**src/rtl/sm_serial_accumulator.sv**
```systemverilog
// rtl/sm_serial_accumulator.sv - bit-serial sign-magnitude totaliser with sticky overflow
// Optional saturation on overflow is enabled by defining SM_ACC_SAT_EN.
module sm_serial_accumulator #(
  parameter int MAG_W = 4,
  parameter int ACC_W = 8
) (
  input  logic             clk,
  input  logic             rst_n,
  input  logic             in_valid,
  output logic             in_ready,
  input  logic             in_sign,
  input  logic [MAG_W-1:0] in_mag,
  input  logic             clear,
  output logic             acc_sign,
  output logic [ACC_W-1:0] acc_mag,
  output logic             acc_valid,
  output logic             ovf
);

  localparam int CNT_W = (ACC_W > 1) ? $clog2(ACC_W) : 1;
  localparam logic [ACC_W-1:0] ONE     = ACC_W'(1);
  localparam logic [ACC_W-1:0] SAT_POS = {1'b0, {(ACC_W-1){1'b1}}};
  localparam logic [ACC_W-1:0] SAT_NEG = {1'b1, {(ACC_W-1){1'b0}}};
  localparam logic [CNT_W-1:0] LAST    = CNT_W'(ACC_W-1);

  typedef enum logic [1:0] {
    IDLE  = 2'd0,
    SHIFT = 2'd1,
    FIN   = 2'd2
  } state_t;

  state_t           state_q, state_d;
  logic [ACC_W-1:0] acc_q, acc_d;
  logic [ACC_W-1:0] opnd_q, opnd_d;
  logic             carry_q, carry_d;
  logic [CNT_W-1:0] cnt_q, cnt_d;
  logic             opnd_sign_q, opnd_sign_d;
  logic             old_sign_q, old_sign_d;
  logic             acc_sign_q, acc_sign_d;
  logic [ACC_W-1:0] acc_mag_q, acc_mag_d;
  logic             acc_valid_q, acc_valid_d;
  logic             ovf_q, ovf_d;

  logic [ACC_W-1:0] mag_ext;
  logic [ACC_W-1:0] opnd_conv;
  logic             sum_bit;
  logic             carry_nxt;
  logic             overflow;
  logic [ACC_W-1:0] fin_val;

  assign in_ready = (state_q == IDLE) && !clear;

  // Negating a zero magnitude yields zero, so negative zero needs no special case.
  assign mag_ext   = {{(ACC_W-MAG_W){1'b0}}, in_mag};
  assign opnd_conv = in_sign ? (~mag_ext + ONE) : mag_ext;

  assign sum_bit   = opnd_q[0] ^ acc_q[0] ^ carry_q;
  assign carry_nxt = (opnd_q[0] & acc_q[0]) | (opnd_q[0] & carry_q) | (acc_q[0] & carry_q);

  assign overflow = (opnd_sign_q == old_sign_q) && (acc_q[ACC_W-1] != opnd_sign_q);

  always_comb begin
    fin_val = acc_q;
`ifdef SM_ACC_SAT_EN
    if (overflow) begin
      fin_val = opnd_sign_q ? SAT_NEG : SAT_POS;
    end
`endif
  end

  always_comb begin
    state_d     = state_q;
    acc_d       = acc_q;
    opnd_d      = opnd_q;
    carry_d     = carry_q;
    cnt_d       = cnt_q;
    opnd_sign_d = opnd_sign_q;
    old_sign_d  = old_sign_q;
    acc_sign_d  = acc_sign_q;
    acc_mag_d   = acc_mag_q;
    acc_valid_d = 1'b0;
    ovf_d       = ovf_q;

    case (state_q)
      IDLE: begin
        if (in_valid && in_ready) begin
          opnd_d      = opnd_conv;
          opnd_sign_d = opnd_conv[ACC_W-1];
          old_sign_d  = acc_q[ACC_W-1];
          carry_d     = 1'b0;
          cnt_d       = '0;
          state_d     = SHIFT;
        end
      end
      SHIFT: begin
        // Sum bits enter at the MSB so the accumulator rotates into place after ACC_W steps.
        acc_d   = {sum_bit, acc_q[ACC_W-1:1]};
        opnd_d  = {1'b0, opnd_q[ACC_W-1:1]};
        carry_d = carry_nxt;
        cnt_d   = cnt_q + CNT_W'(1);
        if (cnt_q == LAST) begin
          state_d = FIN;
        end
      end
      FIN: begin
        ovf_d       = ovf_q | overflow;
        acc_d       = fin_val;
        acc_sign_d  = fin_val[ACC_W-1];
        acc_mag_d   = fin_val[ACC_W-1] ? (~fin_val + ONE) : fin_val;
        acc_valid_d = 1'b1;
        state_d     = IDLE;
      end
      default: begin
        state_d = IDLE;
      end
    endcase

    if (clear) begin
      state_d     = IDLE;
      acc_d       = '0;
      carry_d     = 1'b0;
      acc_sign_d  = 1'b0;
      acc_mag_d   = '0;
      acc_valid_d = 1'b0;
      ovf_d       = 1'b0;
    end
  end

  always_ff @(posedge clk or negedge rst_n) begin
    if (!rst_n) begin
      state_q     <= IDLE;
      acc_q       <= '0;
      opnd_q      <= '0;
      carry_q     <= 1'b0;
      cnt_q       <= '0;
      opnd_sign_q <= 1'b0;
      old_sign_q  <= 1'b0;
      acc_sign_q  <= 1'b0;
      acc_mag_q   <= '0;
      acc_valid_q <= 1'b0;
      ovf_q       <= 1'b0;
    end else begin
      state_q     <= state_d;
      acc_q       <= acc_d;
      opnd_q      <= opnd_d;
      carry_q     <= carry_d;
      cnt_q       <= cnt_d;
      opnd_sign_q <= opnd_sign_d;
      old_sign_q  <= old_sign_d;
      acc_sign_q  <= acc_sign_d;
      acc_mag_q   <= acc_mag_d;
      acc_valid_q <= acc_valid_d;
      ovf_q       <= ovf_d;
    end
  end

  assign acc_sign  = acc_sign_q;
  assign acc_mag   = acc_mag_q;
  assign acc_valid = acc_valid_q;
  assign ovf       = ovf_q;

endmodule

```
**config.mk**
```make
export PLATFORM = ihp-sg13g2
export DESIGN_NAME = sm_serial_accumulator
export DESIGN_NICKNAME = d
export VERILOG_FILES = /design/src/rtl/sm_serial_accumulator.sv
export SDC_FILE = /design/constraint.sdc
export NUM_CORES = 1
export LEC_CHECK = 0
export ABC_AREA = 1
export BUFFER_PORTS_ARGS = -buffer_cell sg13g2_buf_2
export CORE_MARGIN = 18
export CORE_UTILIZATION = 60
export DETAILED_ROUTE_END_ITERATION = 8
export GPL_TIMING_DRIVEN = 0
export PLACE_DENSITY = 0.84
export SETUP_SLACK_MARGIN = 0.4
export SLEW_MARGIN = 20
export SYNTH_ARGS = -nofsm -noshare
export SYNTH_HDL_FRONTEND = slang
export SYNTH_SLANG_ARGS = --single-unit
```
**constraint.sdc**
```tcl
create_clock -name clk -period 2.97 [get_ports clk]
set_clock_uncertainty 0.05 [all_clocks]
set_input_delay 0.594 -clock clk [delete_from_list [all_inputs] [get_ports clk]]
set_output_delay 0.594 -clock clk [all_outputs]
set_load 0.01 [all_outputs]
```
# ---- Yosys cells after proc, flatten, opt, wreduce, memory -nomap -nowiden
# Index checks and enable logic that the tools add are counted.
dict set report totals {
  reg_bits 35
  in_bits 9
  out_inout_bits 12
  wordCells 68
}
dict set report classes {
  addsub 3
  n_eq_ne 8
  n_mux 23
  bitwise_logic 10
  n_reduce_logical 13
}
# op count
set op_table {}
lappend op_table {{two-way mux 8 bit} 7}
lappend op_table {{adder 8 x 1 -> 8 bit (second input constant)} 2}
lappend op_table {{case mux 8 bit (2 select lines)} 1}
lappend op_table {{two-way mux 1 bit} 8}
lappend op_table {{inverter 4 -> 8 bit} 1}
lappend op_table {{inverter 8 bit} 1}
lappend op_table {{AND reduction 2 bit} 4}
lappend op_table {{two-way mux 2 bit} 3}
lappend op_table {{case mux 3 bit (2 select lines)} 1}
lappend op_table {{nonzero test 2 bit} 3}
lappend op_table {{case mux 2 bit (2 select lines)} 1}
lappend op_table {{adder 3 x 1 -> 3 bit (second input constant)} 1}
lappend op_table {{AND 1 bit} 3}
lappend op_table {{== test 3 bit (second input constant)} 1}
lappend op_table {{logical AND 1 bit} 3}
lappend op_table {{two-way mux 3 bit} 1}
lappend op_table {{!= test 3 x 2 -> 1 bit (second input constant)} 1}
lappend op_table {{!= test 3 bit (second input constant)} 1}
lappend op_table {{bitwise OR 1 bit} 3}
lappend op_table {{nonzero test 3 bit} 1}
lappend op_table {{== test 2 x 1 -> 1 bit (second input constant)} 1}
lappend op_table {{== test 2 bit (second input constant)} 1}
lappend op_table {{logical NOT 2 bit} 1}
lappend op_table {{!= test 2 x 1 -> 1 bit (second input constant)} 1}
lappend op_table {{5 further kinds} 6}

# ---- Depth between registers and ports, before layout
dict set report logic_depth {
  ltp_word 6
  mapped_depth 8
  depth_no_buf 7
}

# ---- Worst setup path before layout
# OpenSTA, ideal clock, no wires.
dict set report synth_path {
  kind {input to output}
  from {input port clear}
  to {output port in_ready}
  arrival_time_ns 0.895
  required_time_ns 2.326
  path_slack_ns 1.431
  cell_stages 4
  path_buffers 1
  cell_sequence {buf_8 inv_4 nand3b_1 inv_1}
}
dict set report synth_between {
  elab_chain_cells 2
}
# element line_no
set synth_rtl {}
lappend synth_rtl {{start, declared} 13} ;# input logic clear,
lappend synth_rtl {{logical NOT 1 bit} 51} ;# assign in_ready = (state_q == IDLE) && !clear;
lappend synth_rtl {{logical AND 1 bit} 51}
lappend synth_rtl {{end, declared} 10} ;# output logic in_ready,
# Every way passes these cells.

# ---- Worst setup path after layout
# Ends and elaborated chain as after synthesis.

==> results.cfg <==
[status]
status = finished clean

[detailed_routing]
vias_per_cell = 5.91
finalWirelength_um = 5040
drt.antenna.violating_nets = 0
drt_iter0_drc = 63
wl_per_cell_um = 20.5
routed.top_layer = Metal4
wl_metal3_um = 2180
drc_errors = 0
wl_metal2_um = 2690
vias = 1455
first_pass_iters = 4
route.metal4.wl_um = 159

[cells_and_area]
drive_gt1_frac = 0.134
area_growth_pct = 13.1
n_antenna_cell = 0
final_cell_mix = 41 x nand2_1, 37 x inv_1, 35 x dfrbpq_1
final_nets = 252
multi_input_area_sq_um = 1140
layout.area.seq_sq_um = 1710
n_fill_cell = 230
final_common_cell = nand2_1
final_cells = 246
final_area_sq_um = 3490

[pwr]
power.density_nw_per_um2 = 329
p_sw_frac = 0.201
seq_power_share = 0.678
vdd_ir_drop_max_mv = 4.45
p_sw_mw = 0.230
p_leak_nw = 101
pwr-share-comb = 0.127
clockPowerShare = 0.195
p_int_mw = 0.917

[placed_design]
port_buffers = 19
dp_cells = 232
hpwl_um = 3870
gp_congestion = 0.483
post_dp_cell_area_sq_um = 3330

[die]
die_w_um = 108
core_sq_um = 4830
io_pins = 21
row_count = 18
fp.dieH_um = 108
nWellTaps = 0
dieArea_sq_um = 11600
start_util = 0.638

[clock_tree]
clock_sinks = 35
htreeDepth = 3
cts_buffer_depth = 2
ctsHoldBuffers = 0
cts_tree = done
clk_pin_slew_ns = 0.04
postCtsSetupRepairBufs = 0
cts-root-buf = buf_4
numCtsBuffers = 9
cts_resized = 0
insertion_delay_ns = 0.22

[worst_hold_path]
hold_depth = 2
min_path_type = reg2reg

[yosys]
syn-instance-count = 203
syn_area_sq_um = 3080
syn_avg_cell_area_sq_um = 15.2
ys_types = 22
yosys_register_bits = 35
ys.flop_type = dfrbpq_1
yosysWarnings = 1
syn-num-nets = 212
yosysSeqAreaShare = 0.556

[global_route]
overflow = 0
grt_pass1_wl_um = 8320
track_usage = 0.0673
antenna_found_initial = 0
grt_pass1_vias = 1441
grt_max_degree = 9

[setup_path]
end_kind = output port
r2r.worst_path.cells = 6
path_class = in2out
startpoint_type = input port
worstPathRequired_ns = 2.33
cp_max_fo = 8
worstPathArrival_ns = 1.15

[timing]
worstMarginPinSlew_ns = 0.247
grt_setup_unrepaired = false
max_freq_mhz = 556
hold_viol = 0
slew_violations = 0
final.period_utilization = 0.606
min_period_ns = 1.80
fin_setup_tns_ns = 0
setup_viol = 0
slew_headroom = 0.902
drv_fanout = 0

[flow_run]
max_cap_viol_count = 0
-- critical path: stages --
cell and delay [ns]:
buf_8 0.06, buf_1 0.15, inv_4 0.06, nand3b_1 0.15, inv_1 0.06, buf_2 0.09
-- cell families (layout without fill, tap and decap cells) --
| family | Yosys count | count (layout) | share of synthesized area |
|---|---|---|---|
| buffers and inverters | 37 | 80 | 0.0748 |
| AND/OR/NAND/NOR | 84 | 84 | 0.221 |
| flip-flops | 35 | 35 | 0.556 |
| XOR/XNOR | 4 | 4 | 0.0188 |
| AO/OA/AOI/OAI | 43 | 43 | 0.129 |
-- per-stage QoR --
step	hold WS (ns)	total power, mW	setup WS [ns]	util
global route	0.255	1.20	1.11	0.721
detailed placement	0.231	0.929	1.17	0.688
floorplan	0.227	0.875	1.43	-
finish	0.240	1.15	1.17	0.721
CTS	0.243	1.15	1.17	0.721
global placement	0.227	0.913	1.35	0.673
-- per-layer routing --
layer / vias up / GRT usage
Metal5: - / 0
Metal4: 0 / 0
Metal3: 37 / 0.0998
Metal2: 654 / 0.179
Metal1: 764 / -
-- sequential cells by signal (all words and copies together) (netlist names), 2 cells and up --
| signal | cells |
|---|---|
| opnd_q | 8 |
| cnt_q | 3 |
| state_q | 2 |
| acc_q | 8 |
| acc_mag | 8 |
-- power groups by stage --
stage | clock network (mW) | logic (mW) | registers, mW
finish | 0.223 | 0.146 | 0.778
detailed placement | 0 | 0.144 | 0.786
global route | 0.252 | 0.165 | 0.782
global placement | 0 | 0.132 | 0.781
floorplan | 0 | 0.0968 | 0.778
CTS | 0.228 | 0.146 | 0.777
-- path summary, 6_finish.rpt --
kind                                          end            startpoint  slack, ns
setup / recovery                         in_ready                 clear       1.17
hold / removal               acc_sign$_DFFE_PN0P_  acc_sign$_DFFE_PN0P_       0.24
setup reg to reg           acc_mag[3]$_DFFE_PN0P_  acc_q[7]$_DFFE_PN0P_       1.75
hold reg to reg              acc_sign$_DFFE_PN0P_  acc_sign$_DFFE_PN0P_       0.24
max in group asynchronous   opnd_q[6]$_DFFE_PN0P_                 rst_n       1.61
min in group asynchronous    acc_q[3]$_DFFE_PN0P_                 rst_n       0.72
-- layout make-up --
cell class | instances | share of cell area
clock buffer | 9 | 0.0375
clock inverter | 5 | 0.00781
multi-input combinational | 131 | 0.326
timing repair buffer | 29 | 0.0703
sequential | 35 | 0.492
inverter | 34 | 0.0552
buffer | 3 | 0.0109
-- cells in the mapped netlist (all sizes together) (3+ instances only) --
cell type  count  area (sq um)
a21oi          7          63.5
a22oi          3          32.5
buf            3          38.1
dfrbpq        35          1710
inv           34           192
nand2         41           298
nand3         13           118
nand3b         4          50.8
nor2          19           142
nor3           3          27.2
o21ai         32           290
xnor2          3          43.5
No activity file was read; power rests on OpenSTA's default activity.
